Note: the PDK is modified. The flow below ran on ASAP7 with modified .lib files, in which the cells' delays, pin capacitances and power were randomly rescaled. The results are therefore not those of the original ASAP7. The other PDK files (.lef, .gds, wire RC) are unchanged.

## src/rtl/fft_frame_scheduler.sv

```systemverilog
// fft_frame_scheduler
// Shares one FFT core between NUM_CH sample streams. Each frame: round-robin
// grant, one config word, exactly FFT_LEN samples with a generated tlast, and
// a channel tag queued so the matching FFT output frame can be identified.
module fft_frame_scheduler #(
  parameter int NUM_CH       = 4,
  parameter int FFT_LEN      = 1024,
  parameter int DW           = 48,
  parameter int MAX_INFLIGHT = 4,
  parameter int CHW          = $clog2(NUM_CH)
) (
  input  logic                 sys_clk,
  input  logic                 sys_rst_n,
  input  logic [NUM_CH*DW-1:0] ch_tdata,
  input  logic [NUM_CH-1:0]    ch_tvalid,
  output logic [NUM_CH-1:0]    ch_tready,
  input  logic [NUM_CH-1:0]    ch_req,
  input  logic [NUM_CH-1:0]    ch_inv,
  output logic [7:0]           s_axis_config_tdata,
  output logic                 s_axis_config_tvalid,
  input  logic                 s_axis_config_tready,
  output logic [DW-1:0]        s_axis_data_tdata,
  output logic                 s_axis_data_tvalid,
  output logic                 s_axis_data_tlast,
  input  logic                 s_axis_data_tready,
  input  logic                 m_axis_data_tvalid,
  input  logic                 m_axis_data_tlast,
  input  logic                 event_tlast_unexpected,
  input  logic                 event_tlast_missing,
  output logic [CHW-1:0]       frame_ch_id,
  output logic                 frame_ch_vld,
  output logic                 busy,
  output logic                 err_flag
);

  localparam int LW = $clog2(FFT_LEN);
  // One pointer bit minimum so a single-entry tag queue still has legal widths.
  localparam int PW = (MAX_INFLIGHT > 1) ? $clog2(MAX_INFLIGHT) : 1;
  localparam int CW = $clog2(MAX_INFLIGHT + 1);
  localparam logic [LW-1:0] LAST_IDX = LW'(FFT_LEN - 1);
  localparam logic [CW-1:0] FULL_CNT = CW'(MAX_INFLIGHT);

  typedef enum logic [1:0] {
    ST_IDLE   = 2'd0,
    ST_CFG    = 2'd1,
    ST_STREAM = 2'd2
  } state_e;

  state_e            state_r, state_nxt_s;
  logic [CHW-1:0]    gnt_r, last_gnt_r;
  logic              cfg_fwd_r;
  logic [LW-1:0]     smp_cnt_r;
  logic [CHW-1:0]    tag_mem_r [2**PW];
  logic [PW-1:0]     wr_ptr_r, rd_ptr_r;
  logic [CW-1:0]     tag_cnt_r;
  logic              err_r;

  logic [NUM_CH-1:0] elig_s;
  logic [CHW-1:0]    pick_s, idx_s;
  logic              pick_vld_s, hit_s;
  logic              full_s, empty_s;
  logic              cfg_hs_s, data_hs_s, last_s;
  logic              push_s, pop_req_s, pop_s;

  assign full_s    = (tag_cnt_r == FULL_CNT);
  assign empty_s   = (tag_cnt_r == '0);
  assign cfg_hs_s  = (state_r == ST_CFG) & s_axis_config_tready;
  assign data_hs_s = (state_r == ST_STREAM) & ch_tvalid[gnt_r] & s_axis_data_tready;
  assign last_s    = (smp_cnt_r == LAST_IDX);
  assign push_s    = data_hs_s & last_s;
  assign pop_req_s = m_axis_data_tvalid & m_axis_data_tlast;
  assign pop_s     = pop_req_s & ~empty_s;

  // Round-robin pick: first eligible channel strictly after the last finished grant.
  always_comb begin
    elig_s     = ch_req & {NUM_CH{~full_s}};
    pick_s     = '0;
    pick_vld_s = 1'b0;
    idx_s      = '0;
    hit_s      = 1'b0;
    for (int i = 1; i <= NUM_CH; i++) begin
      idx_s      = CHW'((int'(last_gnt_r) + i) % NUM_CH);
      hit_s      = elig_s[idx_s] & ~pick_vld_s;
      pick_s     = hit_s ? idx_s : pick_s;
      pick_vld_s = pick_vld_s | elig_s[idx_s];
    end
  end

  // FSM state register.
  always_ff @(posedge sys_clk) begin
    if (!sys_rst_n) begin
      state_r <= ST_IDLE;
    end else begin
      state_r <= state_nxt_s;
    end
  end

  // FSM next-state logic; a granted frame always runs to its tlast.
  always_comb begin
    state_nxt_s = state_r;
    case (state_r)
      ST_IDLE: begin
        if (pick_vld_s) state_nxt_s = ST_CFG;
        else            state_nxt_s = ST_IDLE;
      end
      ST_CFG: begin
        if (cfg_hs_s) state_nxt_s = ST_STREAM;
        else          state_nxt_s = ST_CFG;
      end
      ST_STREAM: begin
        if (push_s) state_nxt_s = ST_IDLE;
        else        state_nxt_s = ST_STREAM;
      end
      default: state_nxt_s = ST_IDLE;
    endcase
  end

  // Grant bookkeeping, latched config direction and per-frame sample counter.
  always_ff @(posedge sys_clk) begin
    if (!sys_rst_n) begin
      gnt_r      <= '0;
      last_gnt_r <= CHW'(NUM_CH - 1);
      cfg_fwd_r  <= 1'b1;
      smp_cnt_r  <= '0;
    end else begin
      if ((state_r == ST_IDLE) && pick_vld_s) begin
        gnt_r     <= pick_s;
        cfg_fwd_r <= ~ch_inv[pick_s];
      end else begin
        gnt_r     <= gnt_r;
        cfg_fwd_r <= cfg_fwd_r;
      end
      if (push_s) last_gnt_r <= gnt_r;
      else        last_gnt_r <= last_gnt_r;
      if (state_r != ST_STREAM) smp_cnt_r <= '0;
      else if (data_hs_s)       smp_cnt_r <= last_s ? '0 : smp_cnt_r + LW'(1);
      else                      smp_cnt_r <= smp_cnt_r;
    end
  end

  // Output tag queue: pushed at frame end, popped as each FFT output frame ends.
  always_ff @(posedge sys_clk) begin
    if (!sys_rst_n) begin
      wr_ptr_r  <= '0;
      rd_ptr_r  <= '0;
      tag_cnt_r <= '0;
      for (int i = 0; i < 2**PW; i++) tag_mem_r[i] <= '0;
    end else begin
      if (push_s) begin
        tag_mem_r[wr_ptr_r] <= gnt_r;
        wr_ptr_r            <= wr_ptr_r + PW'(1);
      end else begin
        wr_ptr_r <= wr_ptr_r;
      end
      if (pop_s) rd_ptr_r <= rd_ptr_r + PW'(1);
      else       rd_ptr_r <= rd_ptr_r;
      case ({push_s, pop_s})
        2'b10:   tag_cnt_r <= tag_cnt_r + CW'(1);
        2'b01:   tag_cnt_r <= tag_cnt_r - CW'(1);
        default: tag_cnt_r <= tag_cnt_r;
      endcase
    end
  end

  // Sticky error: FFT framing events or a pop with nothing queued.
  always_ff @(posedge sys_clk) begin
    if (!sys_rst_n) begin
      err_r <= 1'b0;
    end else if (event_tlast_unexpected | event_tlast_missing | (pop_req_s & empty_s)) begin
      err_r <= 1'b1;
    end else begin
      err_r <= err_r;
    end
  end

  // Output decode: data path is a pure pass-through of the granted channel in STREAM.
  always_comb begin
    ch_tready          = '0;
    s_axis_data_tdata  = '0;
    s_axis_data_tvalid = 1'b0;
    s_axis_data_tlast  = 1'b0;
    if (state_r == ST_STREAM) begin
      ch_tready[gnt_r]   = s_axis_data_tready;
      s_axis_data_tdata  = ch_tdata[gnt_r*DW +: DW];
      s_axis_data_tvalid = ch_tvalid[gnt_r];
      s_axis_data_tlast  = last_s;
    end else begin
      ch_tready          = '0;
      s_axis_data_tvalid = 1'b0;
      s_axis_data_tlast  = 1'b0;
    end
    s_axis_config_tvalid = (state_r == ST_CFG);
    s_axis_config_tdata  = {7'b0, cfg_fwd_r};
    frame_ch_vld         = ~empty_s;
    frame_ch_id          = empty_s ? '0 : tag_mem_r[rd_ptr_r];
    busy                 = (state_r != ST_IDLE);
    err_flag             = err_r;
  end

endmodule

```

## config.mk

```make
export PLATFORM = asap7
export DESIGN_NAME = fft_frame_scheduler
export DESIGN_NICKNAME = d
export VERILOG_FILES = /design/src/rtl/fft_frame_scheduler.sv
export SDC_FILE = /design/constraint.sdc
export NUM_CORES = 1
export LEC_CHECK = 0
export BUFFER_PORTS_ARGS = -buffer_cell BUFx2_ASAP7_75t_R
export CAP_MARGIN = 10
export CORE_AREA = 1 1 19.7 10.6
export CORNER = WC
export DETAILED_ROUTE_END_ITERATION = 6
export DIE_AREA = 0 0 20.7 11.6
export GPL_TIMING_DRIVEN = 1
export HOLD_SLACK_MARGIN = 5.0
export PLACE_DENSITY = 0.7
export SKIP_CTS_REPAIR_TIMING = 1
export SYNTH_ARGS = -nofsm -noshare
export SYNTH_HDL_FRONTEND = slang
export SYNTH_SLANG_ARGS = --single-unit
export WC_NLDM_LIB_FILES = /design/modified/asap7sc7p5t_AO_RVT_SS_nldm_211120.lib /design/modified/asap7sc7p5t_INVBUF_RVT_SS_nldm_220122.lib /design/modified/asap7sc7p5t_OA_RVT_SS_nldm_211120.lib /design/modified/asap7sc7p5t_SIMPLE_RVT_SS_nldm_211120.lib /design/modified/asap7sc7p5t_SEQ_RVT_SS_nldm_220123.lib
```

## constraint.sdc

```tcl
# times in ps, capacitances in fF
create_clock -name sys_clk -period 420 [get_ports sys_clk]
set_input_delay 21 -clock sys_clk [delete_from_list [all_inputs] [get_ports sys_clk]]
set_output_delay 21 -clock sys_clk [all_outputs]
set_load 2 [all_outputs]
```

## asap7_excerpts/config.mk

```make
# From asap7/config.mk (excerpt)
# A value set with ?= is a default, which the design's own settings replace.
export DONT_USE_CELLS          = *x1p*_ASAP7* *xp*_ASAP7*
export DONT_USE_CELLS          += SDF* ICG*
export IO_PLACER_H             ?= M4
export IO_PLACER_V             ?= M5
export PLACE_DENSITY ?= 0.60
export MIN_ROUTING_LAYER       ?= M2
export MIN_CLK_ROUTING_LAYER   ?= M4
export MAX_ROUTING_LAYER       ?= M7
```

## asap7_excerpts/tech.lef

```lef
# From asap7/lef/asap7_tech_1x_201209.lef (excerpt)
LAYER M2
  TYPE ROUTING ;
  DIRECTION HORIZONTAL ;
  WIDTH 0.018 ;
  PITCH 0.045 0.036 ;
END M2
LAYER M3
  TYPE ROUTING ;
  DIRECTION VERTICAL ;
  PITCH 0.036 ;
  WIDTH 0.018 ;
END M3
LAYER M4
  TYPE ROUTING ;
  DIRECTION HORIZONTAL ;
  PITCH 0.048 ;
  WIDTH 0.024 ;
END M4
LAYER M5
  TYPE ROUTING ;
  DIRECTION VERTICAL ;
  PITCH 0.048 ;
  WIDTH 0.024 ;
END M5
LAYER M6
  TYPE ROUTING ;
  DIRECTION HORIZONTAL ;
  PITCH 0.064 ;
  WIDTH 0.032 ;
END M6
LAYER M7
  TYPE ROUTING ;
  DIRECTION VERTICAL ;
  PITCH 0.064 ;
  WIDTH 0.032 ;
  TYPE ROUTING ;
  DIRECTION VERTICAL ;
END M7
# From asap7/lef/asap7sc7p5t_28_R_1x_220121a.lef (excerpt)
SITE asap7sc7p5t
  CLASS CORE ;
  SIZE 0.054 BY 0.270 ;
END asap7sc7p5t
```

## asap7_excerpts/setRC.tcl

```tcl
# From asap7/setRC.tcl (excerpt)
# Resistance in kohm and capacitance in fF, per um of wire. Final timing uses extracted values instead.
set_layer_rc -layer M2 -resistance 4.62311E-02 -capacitance 1.84542E-01
set_layer_rc -layer M3 -resistance 3.63251E-02 -capacitance 1.53955E-01
set_layer_rc -layer M4 -resistance 2.03083E-02 -capacitance 1.89434E-01
set_layer_rc -layer M5 -resistance 1.93005E-02 -capacitance 1.71593E-01
set_layer_rc -layer M6 -resistance 1.18619E-02 -capacitance 1.76146E-01
set_layer_rc -layer M7 -resistance 1.25311E-02 -capacitance 1.47030E-01
set_wire_rc -signal -resistance 3.23151E-02 -capacitance 1.73323E-01
set_wire_rc -clock -resistance 5.13971E-02 -capacitance 1.44549E-01
```

## asap7_excerpts/modified/cells.lib

```liberty
/* modified .lib (not the original values) */
/* An excerpt, not the whole library; the values are the modified ones that the flow read. It holds,
   for a selection of cell families, the type with the most instances after synthesis of the first
   run. It also covers part of the worst setup path after synthesis of the first run. Delay tables
   are given for some arcs of that path, cut to the rows and columns near its slews and loads. Of an
   arc's conditions, only those that set its delay on the path are kept. Further tables are
   examples, with their first few index points only. All files have the units and conditions of the
   first. Everything else is left out. */
/* /design/modified/asap7sc7p5t_AO_RVT_SS_nldm_211120.lib (modified) */
library (asap7sc7p5t_AO_RVT_SS_nldm_211120) {
  delay_model : table_lookup;
  capacitive_load_unit (1,ff);
  leakage_power_unit : "1pW";
  time_unit : "1ps";
  voltage_unit : "1V";
  nom_voltage : 0.63;
  lu_table_template (delay_template_7x7_x1) {
    variable_1 : input_net_transition;
    variable_2 : total_output_net_capacitance;
  }
  power_lut_template (power_template_7x7_x1) {
    variable_1 : input_transition_time;
    variable_2 : total_output_net_capacitance;
  }
  cell (AO21x1_ASAP7_75t_R) {
    area : 0.08748;
    leakage_power () {
      value : 1021.16;
    }
    pin (Y) {
      direction : output;
      function : "(A1 * A2) + (B)";
      timing () {
        related_pin : "A1";
        timing_sense : positive_unate;
        timing_type : combinational;
        cell_rise (delay_template_7x7_x1) {
          index_1 ("5, 10");
          index_2 ("0.72, 1.44, 2.88");
          values ( \
            "23.5492, 28.5603, 37.7927", \
            "24.7543, 29.7684, 38.9994" \
          );
        }
      }
      internal_power () {
        related_pin : "B";
        when : "(!A1 * !A2)";
        rise_power (power_template_7x7_x1) {
          index_1 ("5, 10, 20");
          index_2 ("0.72, 1.44, 2.88");
          values ( \
            "0.142016, 0.146675, 0.150235", \
            "0.137902, 0.142741, 0.146638", \
            "0.130339, 0.13462, 0.139468" \
          );
        }
      }
    }
    pin (A1) {
      direction : input;
      capacitance : 0.370444;
    }
    pin (A2) {
      direction : input;
      capacitance : 0.380341;
    }
    pin (B) {
      direction : input;
      capacitance : 0.380982;
    }
  }
}
/* /design/modified/asap7sc7p5t_INVBUF_RVT_SS_nldm_220122.lib (modified) */
library (asap7sc7p5t_INVBUF_RVT_SS_nldm_211120) {
  lu_table_template (delay_template_7x7_x1) {
    variable_1 : input_net_transition;
    variable_2 : total_output_net_capacitance;
  }
  cell (BUFx2_ASAP7_75t_R) {
    area : 0.0729;
    leakage_power () {
      value : 867.514;
    }
    pin (Y) {
      direction : output;
      function : "A";
    }
    pin (A) {
      direction : input;
      capacitance : 0.430525;
    }
  }
  cell (BUFx3_ASAP7_75t_R) {
    area : 0.08748;
    pin (Y) {
      direction : output;
      function : "A";
      timing () {
        related_pin : "A";
        timing_sense : positive_unate;
        timing_type : combinational;
        cell_rise (delay_template_7x7_x1) {
          index_1 ("5, 10, 20");
          index_2 ("1.44, 2.88");
          values ( \
            "16.4253, 19.2943", \
            "17.7724, 20.6292", \
            "20.6288, 23.4666" \
          );
        }
      }
    }
    pin (A) {
      direction : input;
      capacitance : 0.499551;
    }
  }
  cell (INVx1_ASAP7_75t_R) {
    area : 0.04374;
    leakage_power () {
      value : 480.867;
    }
    pin (Y) {
      direction : output;
      function : "!A";
      timing () {
        related_pin : "A";
        timing_sense : negative_unate;
        timing_type : combinational;
        cell_fall (delay_template_7x7_x1) {
          index_1 ("40, 80");
          index_2 ("0.72, 1.44");
          values ( \
            "16.5259, 21.6508", \
            "22.2866, 29.6745" \
          );
        }
      }
    }
    pin (A) {
      direction : input;
      capacitance : 0.491951;
    }
  }
}
/* /design/modified/asap7sc7p5t_OA_RVT_SS_nldm_211120.lib (modified) */
library (asap7sc7p5t_OA_RVT_SS_nldm_211120) {
  lu_table_template (delay_template_7x7_x1) {
    variable_1 : input_net_transition;
    variable_2 : total_output_net_capacitance;
  }
  cell (OA211x2_ASAP7_75t_R) {
    area : 0.11664;
    leakage_power () {
      value : 1593.75;
    }
    pin (Y) {
      direction : output;
      function : "(A1 * B * C) + (A2 * B * C)";
      timing () {
        related_pin : "C";
        timing_sense : positive_unate;
        timing_type : combinational;
        when : "(A1 * A2 * B)";
        cell_fall (delay_template_7x7_x1) {
          index_1 ("10, 20, 40, 80");
          index_2 ("1.44, 2.88");
          values ( \
            "40.9602, 45.483", \
            "43.3842, 47.9145", \
            "48.7286, 53.2335", \
            "59.5697, 64.0178" \
          );
        }
      }
    }
    pin (A1) {
      direction : input;
      capacitance : 0.330338;
    }
    pin (A2) {
      direction : input;
      capacitance : 0.351424;
    }
    pin (B) {
      direction : input;
      capacitance : 0.266408;
    }
    pin (C) {
      direction : input;
      capacitance : 0.273864;
    }
  }
}
/* /design/modified/asap7sc7p5t_SIMPLE_RVT_SS_nldm_211120.lib (modified) */
library (asap7sc7p5t_SIMPLE_RVT_SS_nldm_211120) {
  lu_table_template (delay_template_7x7_x1) {
    variable_1 : input_net_transition;
    variable_2 : total_output_net_capacitance;
  }
  power_lut_template (power_template_7x7_x1) {
    variable_1 : input_transition_time;
    variable_2 : total_output_net_capacitance;
  }
  cell (AND2x2_ASAP7_75t_R) {
    area : 0.08748;
    leakage_power () {
      value : 993.722;
    }
    pin (Y) {
      direction : output;
      function : "(A * B)";
      timing () {
        related_pin : "A";
        timing_sense : positive_unate;
        timing_type : combinational;
        cell_rise (delay_template_7x7_x1) {
          index_1 ("5, 10, 20");
          index_2 ("1.44, 2.88");
          values ( \
            "28.0483, 33.6723", \
            "29.4617, 35.0829", \
            "32.0583, 37.662" \
          );
        }
      }
      internal_power () {
        related_pin : "B";
        rise_power (power_template_7x7_x1) {
          index_1 ("5, 10, 20");
          index_2 ("1.44, 2.88");
          values ( \
            "0.169395, 0.176776", \
            "0.167323, 0.174215", \
            "0.162991, 0.169374" \
          );
        }
      }
    }
    pin (A) {
      direction : input;
      capacitance : 0.375897;
    }
    pin (B) {
      direction : input;
      capacitance : 0.411926;
    }
  }
  cell (NAND2x1_ASAP7_75t_R) {
    area : 0.08748;
    leakage_power () {
      value : 662.935;
    }
    pin (Y) {
      direction : output;
      function : "(!A) + (!B)";
      timing () {
        related_pin : "B";
        timing_sense : negative_unate;
        timing_type : combinational;
        cell_rise (delay_template_7x7_x1) {
          index_1 ("20, 40");
          index_2 ("0.72, 1.44, 2.88");
          values ( \
            "14.9158, 18.9717, 27.0869", \
            "19.6397, 24.9795, 33.3391" \
          );
        }
      }
    }
    pin (A) {
      direction : input;
      capacitance : 0.832409;
    }
    pin (B) {
      direction : input;
      capacitance : 0.832;
    }
  }
  cell (NOR2x1_ASAP7_75t_R) {
    area : 0.08748;
    leakage_power () {
      value : 595.113;
    }
    pin (Y) {
      direction : output;
      function : "(!A * !B)";
      timing () {
        related_pin : "A";
        timing_sense : negative_unate;
        timing_type : combinational;
        cell_rise (delay_template_7x7_x1) {
          index_1 ("5, 10");
          index_2 ("0.72, 1.44");
          values ( \
            "12.9686, 17.2932", \
            "14.4864, 18.8431" \
          );
        }
      }
    }
    pin (A) {
      direction : input;
      capacitance : 0.996617;
    }
    pin (B) {
      direction : input;
      capacitance : 1.01299;
    }
  }
  cell (OR2x2_ASAP7_75t_R) {
    area : 0.08748;
    leakage_power () {
      value : 1499.89;
    }
    pin (Y) {
      direction : output;
      function : "(A) + (B)";
    }
    pin (A) {
      direction : input;
      capacitance : 0.373697;
    }
    pin (B) {
      direction : input;
      capacitance : 0.384589;
    }
  }
  cell (OR3x1_ASAP7_75t_R) {
    area : 0.08748;
    pin (Y) {
      direction : output;
      function : "(A) + (B) + (C)";
      timing () {
        related_pin : "B";
        timing_sense : positive_unate;
        timing_type : combinational;
        cell_fall (delay_template_7x7_x1) {
          index_1 ("5, 10, 20, 40");
          index_2 ("2.88, 5.76, 11.52");
          values ( \
            "52.3942, 66.6446, 92.9568", \
            "53.4111, 67.6743, 93.9955", \
            "55.3544, 69.6219, 95.9468", \
            "59.3367, 73.6192, 99.9304" \
          );
        }
      }
    }
    pin (A) {
      direction : input;
      capacitance : 0.433851;
    }
    pin (B) {
      direction : input;
      capacitance : 0.403613;
    }
    pin (C) {
      direction : input;
      capacitance : 0.404025;
    }
  }
  cell (OR5x1_ASAP7_75t_R) {
    area : 0.11664;
    pin (Y) {
      direction : output;
      function : "(A) + (B) + (C) + (D) + (E)";
      timing () {
        related_pin : "E";
        timing_sense : positive_unate;
        timing_type : combinational;
        cell_fall (delay_template_7x7_x1) {
          index_1 ("20, 40, 80, 160");
          index_2 ("0.72, 1.44, 2.88, 5.76");
          values ( \
            "67.8163, 74.3311, 84.6132, 101.239", \
            "70.653, 77.1644, 87.4737, 104.079", \
            "75.4149, 81.9016, 92.1684, 108.805", \
            "81.0723, 87.8762, 98.5118, 115.549" \
          );
        }
      }
    }
    pin (A) {
      direction : input;
      capacitance : 0.381616;
    }
    pin (B) {
      direction : input;
      capacitance : 0.343444;
    }
    pin (C) {
      direction : input;
      capacitance : 0.342223;
    }
    pin (D) {
      direction : input;
      capacitance : 0.343234;
    }
    pin (E) {
      direction : input;
      capacitance : 0.372619;
    }
  }
  cell (TIELOx1_ASAP7_75t_R) {
    area : 0.04374;
    leakage_power () {
      value : 0.983164;
    }
    pin (L) {
      direction : output;
      function : "0";
    }
  }
  cell (XOR2x2_ASAP7_75t_R) {
    area : 0.16038;
    leakage_power () {
      value : 1514.1;
    }
    pin (Y) {
      direction : output;
      function : "(A * !B) + (!A * B)";
      timing () {
        related_pin : "A";
        timing_sense : positive_unate;
        timing_type : combinational;
        when : "!B";
        cell_rise (delay_template_7x7_x1) {
          index_1 ("5, 10");
          index_2 ("1.44, 2.88");
          values ( \
            "24.2974, 28.7884", \
            "25.3688, 29.8502" \
          );
        }
      }
    }
    pin (A) {
      direction : input;
      capacitance : 0.677804;
    }
    pin (B) {
      direction : input;
      capacitance : 0.720925;
    }
  }
}
/* /design/modified/asap7sc7p5t_SEQ_RVT_SS_nldm_220123.lib (modified) */
library (asap7sc7p5t_SEQ_RVT_SS_nldm_220123) {
  lu_table_template (delay_template_7x7) {
    variable_1 : input_net_transition;
    variable_2 : total_output_net_capacitance;
  }
  power_lut_template (passive_power_template_7x1) {
    variable_1 : input_transition_time;
  }
  cell (DFFHQNx1_ASAP7_75t_R) {
    area : 0.2916;
    leakage_power () {
      value : 1574.12;
    }
    pin (QN) {
      direction : output;
      function : "IQN";
      timing () {
        related_pin : "CLK";
        timing_sense : non_unate;
        timing_type : rising_edge;
        cell_rise (delay_template_7x7) {
          index_1 ("5, 10");
          index_2 ("2.88, 5.76");
          values ( \
            "96.1705, 118.971", \
            "98.1229, 120.919" \
          );
        }
      }
    }
    pin (CLK) {
      direction : input;
      capacitance : 0.397508;
      internal_power () {
        when : "(!D * !QN)";
        fall_power (passive_power_template_7x1) {
          index_1 ("5, 10");
          values ( \
            "0.735622, 0.732194" \
          );
        }
      }
    }
    pin (D) {
      direction : input;
      capacitance : 0.467006;
    }
    ff (IQN,IQNN) {
      clocked_on : "CLK";
      next_state : "!D";
    }
  }
}
```

The following results are with the modified .lib, not the original.
## The excerpt's cells in the synthesized netlist of the first run

Instances and area:

| library cell | number | area (um^2) |
|---|---|---|
| BUFx2 | 114 | 8.311 |
| AND2x2 | 109 | 9.535 |
| AO21x1 | 101 | 8.835 |
| OA211x2 | 69 | 8.048 |
| OR2x2 | 52 | 4.549 |
| DFFHQNx1 | 35 | 10.206 |
| NAND2x1 | 26 | 2.274 |
| INVx1 | 23 | 1.006 |
| OR3x1 | 16 | 1.400 |
| NOR2x1 | 8 | 0.700 |
| XOR2x2 | 4 | 0.642 |
| OR5x1 | 3 | 0.350 |
| BUFx3 | 2 | 0.175 |
| TIELOx1 | 1 | 0.044 |
| other types (18) | 66 | 7.523 |
| total | 629 | 63.598 |

## Cell delays on the worst setup path before layout of the first run

No wires, ideal clock.

- Path type: reg-to-reg
- Clock arrival at the launching flip-flop: 0.0 ps

Arcs:

| library cell | pins | edges | input transition (ps) | fanout | load capacitance (fF) | cell delay (ps) |
|---|---|---|---|---|---|---|
| DFFHQNx1 | CLK->QN | rise->rise | 0.0 | 7 | 2.92 | 94.5 |
| INVx1 | A->Y | rise->fall | 64.1 | 3 | 1.13 | 23.7 |
| OA211x2 | C->Y | fall->fall | 24.8 | 3 | 1.30 | 44.2 |
| OR3x1 | B->Y | fall->fall | 17.1 | 7 | 3.29 | 56.8 |
| OR5x1 | E->Y | fall->fall | 40.1 | 6 | 2.41 | 84.2 |
| OR3x1 | C->Y | fall->fall | 40.7 | 5 | 2.79 | 58.9 |
| NAND2x1 | B->Y | fall->rise | 36.3 | 1 | 0.27 | 15.5 |
| OA211x2 | B->Y | rise->rise | 19.0 | 1 | 0.50 | 27.6 |
| BUFx3 | A->Y | rise->rise | 11.6 | 1 | 0.47 | 16.3 |

- Arrival: 421.8 ps
- Data required time: 391.3 ps
- Slack: -30.5 ps

The following results are with the modified .lib, not the original.
==> metrics.csv, run 1 <==
metric;value;unit
grt_usage;0.0920;
avgSynthCellArea;0.101;um2
post-route-util;0.481;
synthAdderAreaFrac;0;
max_cap_violations;0;
yosysWarningCount;1;
arrival;416;ps
cp_top_family;flip-flops;
yosys-top-cells-area;DFFHQNx1, AND2x2, AO21x1;
root_buffer;BUFx4;
syn-cell-area;63.6;um2
synth-seq-cells;35;
yosys.area.top_type;DFFHQNx1;
p_clk_frac;0.130;
totalPowerFinal;0.431;mW
drive_gt1_frac;0.694;
remaining_drc_errors;0;
dp_hpwl;1.52;mm
worst_pin_slew;132;ps
r2r_cells;7;
synth_compound_area_frac;0.309;
violations;negative setup slack;
die_x;20.7;um
worst_setup_path_end_kind;output pin;
yosysSeqAreaShare;0.160;
drt_iter0_markers;152;
firstDrtPassIters;3;
clk_pin_slew;24;ps
start_kind;flip-flop;
num_vias;6275;
clock.fmax;2290;MHz
synth_top_area_frac;0.160;
num_rows;35;
hold_violations;0;
critPathKind;reg2out;
comb_power_share;0.559;
synth_simple_gate_area_frac;0.350;
status;finished, violations left;
internal_power;0.334;mW
seq_area;10.2;um2
holdCritPathClass;in2reg;
fin_crit;437;ps
required;399;ps
crit_slowest_cell;DFFHQNx3;
fillers;925;
power_frac_seq;0.310;
synthXorXnorAreaFrac;0.0232;
wl_per_cell;2.15;um
critPathBufInv;3;
num_io_pins;280;
antenna_cells;0;
path_depth;7;
maxSlewHeadroom;0.587;
clock-sinks;35;
finalClockSkew;3.49;ps
power_density;5090;nW/um2
routabilityCongestion;0.596;
min_period_over_period;1.04;
report.final.slew_viol_count;0;
rsz0062_at_grt;yes;
clk_latency;58;ps
drtAntennaViolNets;0;
hold_depth;3;
clock_path_buffers;2;
p_switching;0.0970;mW
synth_cell_types;32;
multi_input_area;44.3;um2
final_nets;1054;
cp_max_fo;39;
cts_tree;built;
portBuffers;272;
setup_ws;-17.0;ps
area_growth;33.2;%
grt_max_degree;79;
crit_chain;BUFx6f, BUFx16f, AND2x2, AO21x1, OR2x2, OA211x2, BUFx2;
grt_pass1_wl;2.87;mm
leakage;696;nW
initial_core_util;0.361;
htree_num_levels;2;
max_stage_delay;120;ps
synth_comb_area_leader;simple AND/OR/NAND/NOR gates;
viasPerCell;6.87;
sw_frac_of_total;0.225;
irDropWorstVdd;1.92;mV
overflow;0;
core_area;176;um2
grt_pass1_vias;5634;
cts_buffers;5;
die-area;240;um2
die_h;11.6;um
syn-instance-count;629;
setup_viol;57;
wl;1.97;mm
[placed cells by master (no fill, tap or decap), drive strengths merged, types with 2 or more instances in the layout]
| master | netlist | routed |
|---|---|---|
| AO21 | 101 | 101 |
| OAI21 | 6 | 6 |
| INV | 24 | 25 |
| AND2 | 111 | 111 |
| AND3 | 10 | 10 |
| OA211 | 69 | 69 |
| NAND2 | 26 | 26 |
| OR2 | 54 | 54 |
| DFFHQN | 35 | 35 |
| XOR2 | 4 | 4 |
| BUF | 119 | 326 |
| AO32 | 2 | 2 |
| AOI21 | 3 | 3 |
| OA21 | 10 | 10 |
| NOR2 | 8 | 8 |
| OR4 | 4 | 4 |
| TIELO | 1 | 7 |
| XNOR2 | 5 | 5 |
| AND4 | 13 | 13 |
| OR5 | 3 | 3 |
| AO22 | 2 | 2 |
| OR3 | 16 | 16 |
[cell families (layout without fill, tap and decap cells)]
logic type             count (synthesis)  in the layout
AND/OR/NAND/NOR                      247            247
flip-flops                            35             35
other                                  1              7
XOR/XNOR                               9              9
buffers and inverters                143            351
AO/OA/AOI/OAI                        194            194
[worst min-delay path, delay by kind of cell]
| family | cells | cell delay (ps) |
|---|---|---|
| AOI/OAI and AO/OA | 2 | 52 |
| buffers and inverters | 1 | 14 |
[stage by stage]
step / area (um2) / TNS (ps) / hold slack (ps) / setup slack (ps) / std cells
after global placement: 80.5 / -278 / 67.0 / -9.62 / 895
after floorplan: 63.9 / -274 / 39.1 / -28.5 / 635
final: 84.7 / -447 / 8.21 / -17.0 / 913
after detailed placement: 80.5 / -405 / 67.3 / -12.4 / 895
after global routing: 84.7 / -1285 / 9.65 / -32.7 / 913
after CTS: 81.2 / -3663 / 0.225 / -81.0 / 903
[registers in the layout (all words and copies together) (netlist names), named ones only]
register	cells
smp_cnt_r	10
tag_mem_r	8
tag_cnt_r	3
gnt_r	2
last_gnt_r	2
rd_ptr_r	2
state_r	2
wr_ptr_r	2
cfg_fwd_r	1
err_flag	1
[synth_stat cells (all sizes together)]
library cell  instances
INV                  24
NAND2                26
AND2                111
XNOR2                 5
OAI21                 6
BUF                 119
OR2                  54
AOI21                 3
TIELO                 1
AND4                 13
OR4                   4
AOI221                1
AND3                 10
NOR3                  1
NAND3                 1
AO21                101
OR3                  16
AO22                  2
OA211                69
NOR2                  8
OA21                 10
AO32                  2
OR5                   3
XOR2                  4
DFFHQN               35
[final cells by class]
cell class                      instances  share of cell area
Tie cell                                7             0.00361
Inverter                               24              0.0133
Tap cell                               70              0.0241
Timing Repair Buffer                  319               0.306
Clock inverter                          1            0.000861
Sequential cell                        35               0.121
Clock buffer                            7             0.00775
Multi-Input combinational cell        450               0.523
[worst paths after layout]
kind | from | endpoint | slack, ps
worst min register to register | wr_ptr_r[0] | wr_ptr_r[1] | 100
worst max-delay path | gnt_r[1] | s_axis_data_tdata[8] | -17
worst min-delay path | ch_inv[2] | cfg_fwd_r | 8
worst max register to register | gnt_r[1] | smp_cnt_r[5] | -12
[power groups by stage]
stage               Combinational, mW  Clock [mW]  Sequential [mW]
floorplan                       0.177           0            0.138
CTS                             0.222      0.0566            0.134
global placement                0.221           0            0.138
detailed placement              0.222           0            0.138
finish                          0.241      0.0562            0.134
global route                    0.251      0.0599            0.134
[routing by layer]
| layer | track usage | vias up | wire, um |
|---|---|---|---|
| M7 | 0 | - | 0 |
| M6 | 0 | 0 | 0 |
| M5 | 0.0300 | 0 | 114 |
| M4 | 0.0701 | 130 | 336 |
| M3 | 0.136 | 529 | 713 |
| M2 | 0.222 | 3116 | 800 |
| M1 | - | 2500 | - |
(Power assumes the default switching activity.)
==> run 2, diff against run 1 <==
==> constraint.sdc (replaced) <==
# times in ps, capacitances in fF
create_clock -name sys_clk -period 420 [get_ports sys_clk]
set_input_delay 126 -clock sys_clk [delete_from_list [all_inputs] [get_ports sys_clk]]
set_output_delay 126 -clock sys_clk [all_outputs]
set_load 2 [all_outputs]
The following results are with the modified .lib, not the original.
==> run 2 against run 1 <==
The flow still finishes with violations (negative setup slack); routed wire length grew 1.3%; largest cell class unchanged; setup slack lost 87 ps; design area grew 6.4%; clock-buffer cell count is the same; core utilization grew 3.1 points; combinational power grew 15%; largest power group unchanged.
==> metrics.csv, run 2 (synthesized netlist as in run 1, its figures left out) <==
metric;value;unit
status;finished, violations left;
violations;negative setup slack;
report.final.slew_viol_count;0;
clk_pin_slew;23;ps
final_area;90.1;um2
start_kind;flip-flop;
instances_no_fill;935;
wl;1.99;mm
die_x;20.7;um
overflow;0;
min_period_over_period;1.25;
crit_chain;BUFx6f, BUFx6f, AND2x4, AO21x1, OR2x2, OA211x2, BUFx2;
grt_pass1_wl;2.89;mm
num_rows;35;
holdCritPathClass;reg2reg;
power_density;5220;nW/um2
viasPerCell;6.87;
cts_buffers;5;
finalClockSkew;3.06;ps
setup_ws;-104;ps
worst_setup_path_end_kind;output pin;
top_usage_layer;M2;
clock.fmax;1910;MHz
fin_crit;524;ps
antenna_cells;0;
grtUsagem3;0.137;
totalPowerFinal;0.470;mW
critPathKind;reg2out;
clock_path_buffers;2;
wl_per_cell;2.13;um
final_nets;1076;
grt_usage;0.0922;
top_regs;smp_cnt_r: 10 flops, tag_mem_r: 8 flops, tag_cnt_r: 3 flops;
grt_pass1_vias;5706;
drtAntennaViolNets;0;
area_growth;41.7;%
cts_tree;built;
crit_slowest_cell;DFFHQNx3;
routabilityCongestion;0.569;
arrival;398;ps
required;294;ps
largest_register;smp_cnt_r;
hold_slack;103;ps
max_stage_delay;122;ps
grt_max_degree;57;
irDropWorstVdd;1.81;mV
drive_gt1_frac;0.705;
core_area;176;um2
fillers;961;
dp_hpwl;1.54;mm
leakage;771;nW
largest_register_ffs;10;
grtUsagem4;0.0601;
cp_max_fo;8;
max_cap_violations;0;
num_io_pins;280;
worst_path_most_repeated_cell;BUFx6f;
hold_violations;0;
htree_num_levels;2;
final_common_cell;BUFx2;
num_vias;6427;
initial_core_util;0.361;
rsz0062_at_grt;yes;
clock-sinks;35;
dp.cells;909;
setup_viol;72;
clk_latency;58;ps
firstDrtPassIters;4;
layout_common_cells;BUFx2, AO21x1, OA211x2, AND2x2, BUFx3;
critPathBufInv;3;
root_buffer;BUFx4;
die-area;240;um2
grt_util_m2;0.217;
placed_area;84.2;um2
maxSlewHeadroom;0.601;
die_h;11.6;um
post-route-util;0.512;
remaining_drc_errors;0;
drt_iter0_markers;126;
portBuffers;272;
cp_top_family;flip-flops;
worst_pin_slew;128;ps
==> run 2: cell types whose count changed in the layout (fill, tap and decap cells not counted), moves of 2 or more <==
cell     before  now
BUFx3        33   53
BUFx12f       2    6
AND2x4       16   42
NAND2x2       0    2
AND2x2       95   69
BUFx6f       19   35
NAND2x1      26   24
BUFx4f        1    4
BUFx2       264  244
==> run 2: layout make-up <==
class,instances,area (um2),area share
multi-input combinational,450,46.0,0.510
timing repair buffer,341,29.6,0.328
sequential,35,10.2,0.114
tap,70,2.04,0.0227
inverter,24,1.18,0.0131
clock buffer,7,0.700,0.00777
tie,7,0.306,0.00340
clock inverter,1,0.0729,0.000809
==> run 2: worst register-to-register path: stages, from the launching register on <==
cell and delay [ps]:
DFFHQNx1 87, OR4x1 60, OR5x1 72, BUFx3 24
BUFx3 18, OR4x1 62, BUFx6f 28, NOR2x2 13
AO22x2 32, XNOR2x1 24, AND2x4 27
==> run 2: routing by layer <==
layer | vias to the layer above | wire, um
M1 | 2543 | -
M6 | 2 | 4
M2 | 3201 | 783
M4 | 187 | 300
M5 | 2 | 154
M3 | 492 | 748
M7 | - | 0
==> run 2: metrics by stage <==
step	worst slack, ps	setup TNS [ps]
3_3_place_gp	-39.1	-1945
6_report	-104	-5286
4_1_cts	-106	-5422
5_1_grt	-116	-6277
3_5_place_dp	-41.5	-1977
2_1_floorplan	-36.4	-1272
==> run 2: where the power goes <==
part	total [mW]	switching [mW]	leakage, nW	internal [mW]
Sequential	0.134	0.00130	46.7	0.132
Combinational	0.277	0.0773	719	0.199
Clock	0.0589	0.0241	5.82	0.0348
Total	0.470	0.103	771	0.367
==> run 2: path summary, 6_finish.rpt <==
path              depth (start not counted)         start  slack, ps               endpoint
setup / recovery                          7      gnt_r[1]       -104  s_axis_data_tdata[31]
hold / removal                            2  smp_cnt_r[9]        103           smp_cnt_r[9]
setup reg to reg                         10  smp_cnt_r[6]        -43           tag_cnt_r[2]
hold reg to reg                           2  smp_cnt_r[9]        103           smp_cnt_r[9]
==> run 3, diff against run 2 <==
==> constraint.sdc (replaced) <==
# times in ps, capacitances in fF
create_clock -name sys_clk -period 464 [get_ports sys_clk]
set_input_delay 139.2 -clock sys_clk [delete_from_list [all_inputs] [get_ports sys_clk]]
set_output_delay 139.2 -clock sys_clk [all_outputs]
set_load 2 [all_outputs]
The following results are with the modified .lib, not the original.
==> run 3 against run 2 <==
Design area is 5.5% lower; first-iteration DRC count is 0.79% higher; routed wire length is 3.5% lower; the flow still finishes with violations (negative setup slack); largest power group unchanged; die area stayed put; setup slack better by 32 ps; sequential power is 9.7% lower; critical path depth stayed put; clock skew is 0.31 ps higher; combinational power is 16% lower; sequential share of layout area is 0.67 points higher; largest cell class unchanged.
==> metrics.csv, run 3 (synthesized netlist as in run 1, its figures left out) <==
metric;value;unit
required;325;ps
drt_iter0_markers;127;
overflow;0;
cts_tree;built;
final_nets;1051;
drtAntennaViolNets;0;
status;finished, violations left;
violations;negative setup slack;
die-area;240;um2
fillers;963;
worst_setup_path_end_kind;output pin;
dp_hpwl;1.50;mm
drive_gt1_frac;0.692;
clock.fmax;1870;MHz
report.final.slew_viol_count;0;
leakage;710;nW
num_vias;6182;
clk_latency;58;ps
cp_max_fo;7;
core_area;176;um2
dpl_worst_slack;-19.8;ps
initial_core_util;0.361;
maxSlewHeadroom;0.610;
irDropWorstVdd;1.43;mV
start_kind;flip-flop;
power_density;4750;nW/um2
viasPerCell;6.80;
clock_path_buffers;2;
post-route-util;0.483;
holdCritPathClass;reg2reg;
grt_pass1_wl;2.82;mm
die_h;11.6;um
num_rows;35;
arrival;397;ps
m4_length;303;um
cp_top_family;flip-flops;
route.m3.wl;712;um
setup_ws;-72.0;ps
critPathBufInv;3;
grt_pass1_vias;5654;
totalPowerFinal;0.405;mW
tns;-3701;ps
clock-sinks;35;
wl_m2;793;um
max_stage_delay;125;ps
wl_per_cell;2.11;um
antenna_cells;0;
final_area;85.1;um2
routabilityCongestion;0.574;
rsz0062_at_grt;yes;
grt_max_degree;57;
placed_area;80.3;um2
hold_violations;0;
critPathKind;reg2out;
final_common_cell;BUFx2;
setup_viol;68;
crit_chain;BUFx6f, BUFx4f, AND2x2, AO21x1, OR2x2, OA211x2, BUFx2;
htree_num_levels;2;
hold_slack;102;ps
grt_usage;0.0904;
wl;1.92;mm
largest_register_ffs;10;
top_regs;smp_cnt_r: 10 flops, tag_mem_r: 8 flops, tag_cnt_r: 3 flops;
finalClockSkew;3.36;ps
fin_crit;536;ps
num_io_pins;280;
worst_pin_slew;125;ps
clk_pin_slew;23;ps
root_buffer;BUFx4;
crit_slowest_cell;DFFHQNx3;
layout_common_cells;BUFx2, AND2x2, AO21x1;
remaining_drc_errors;0;
cts_buffers;5;
dp.cells;893;
die_x;20.7;um
min_period_over_period;1.16;
area_growth;33.8;%
instances_no_fill;909;
largest_register;smp_cnt_r;
max_cap_violations;0;
portBuffers;272;
firstDrtPassIters;4;
-- run 3: cell type report --
class,count,area [um2],share of cell area
clock buffers,6,0.627,0.00737
clock inverters,1,0.0729,0.000856
inverters,24,1.18,0.0139
multi-input cells,450,43.8,0.515
flip-flops and latches,35,10.2,0.120
well taps,70,2.04,0.0240
tie cells,7,0.306,0.00360
repair buffers,316,26.8,0.315
-- run 3: worst min-delay path, cell delays in order (launching register included) --
cell      delay [ps]
DFFHQNx1          88
NAND2x1           14
AND4x1            22
-- run 3: where the power goes --
| group | switching, mW | internal, mW | leakage (nW) |
|---|---|---|---|
| combinational | 0.0664 | 0.167 | 658 |
| clock | 0.0207 | 0.0290 | 5.38 |
| sequential | 0.00139 | 0.120 | 46.7 |
| total | 0.0884 | 0.316 | 710 |
-- run 3: per-layer routing --
| layer | vias up | part of all wire | global-route usage |
|---|---|---|---|
| M1 | 2493 | - | - |
| M2 | 3053 | 0.41 | 0.216 |
| M3 | 487 | 0.37 | 0.138 |
| M4 | 145 | 0.16 | 0.0627 |
| M5 | 2 | 0.056 | 0.0313 |
| M6 | 2 | 0.0016 | 0.00153 |
| M7 | - | 0 | 0 |
-- run 3: final timing paths --
path / startpoint / endpoint / slack, ps / depth (start not counted)
hold reg to reg: smp_cnt_r[9] / smp_cnt_r[9] / 102 / 2
setup reg to reg: gnt_r[1] / tag_mem_r[3][1] / -42 / 9
hold / removal: smp_cnt_r[9] / smp_cnt_r[9] / 102 / 2
setup / recovery: gnt_r[1] / s_axis_data_tdata[45] / -72 / 7
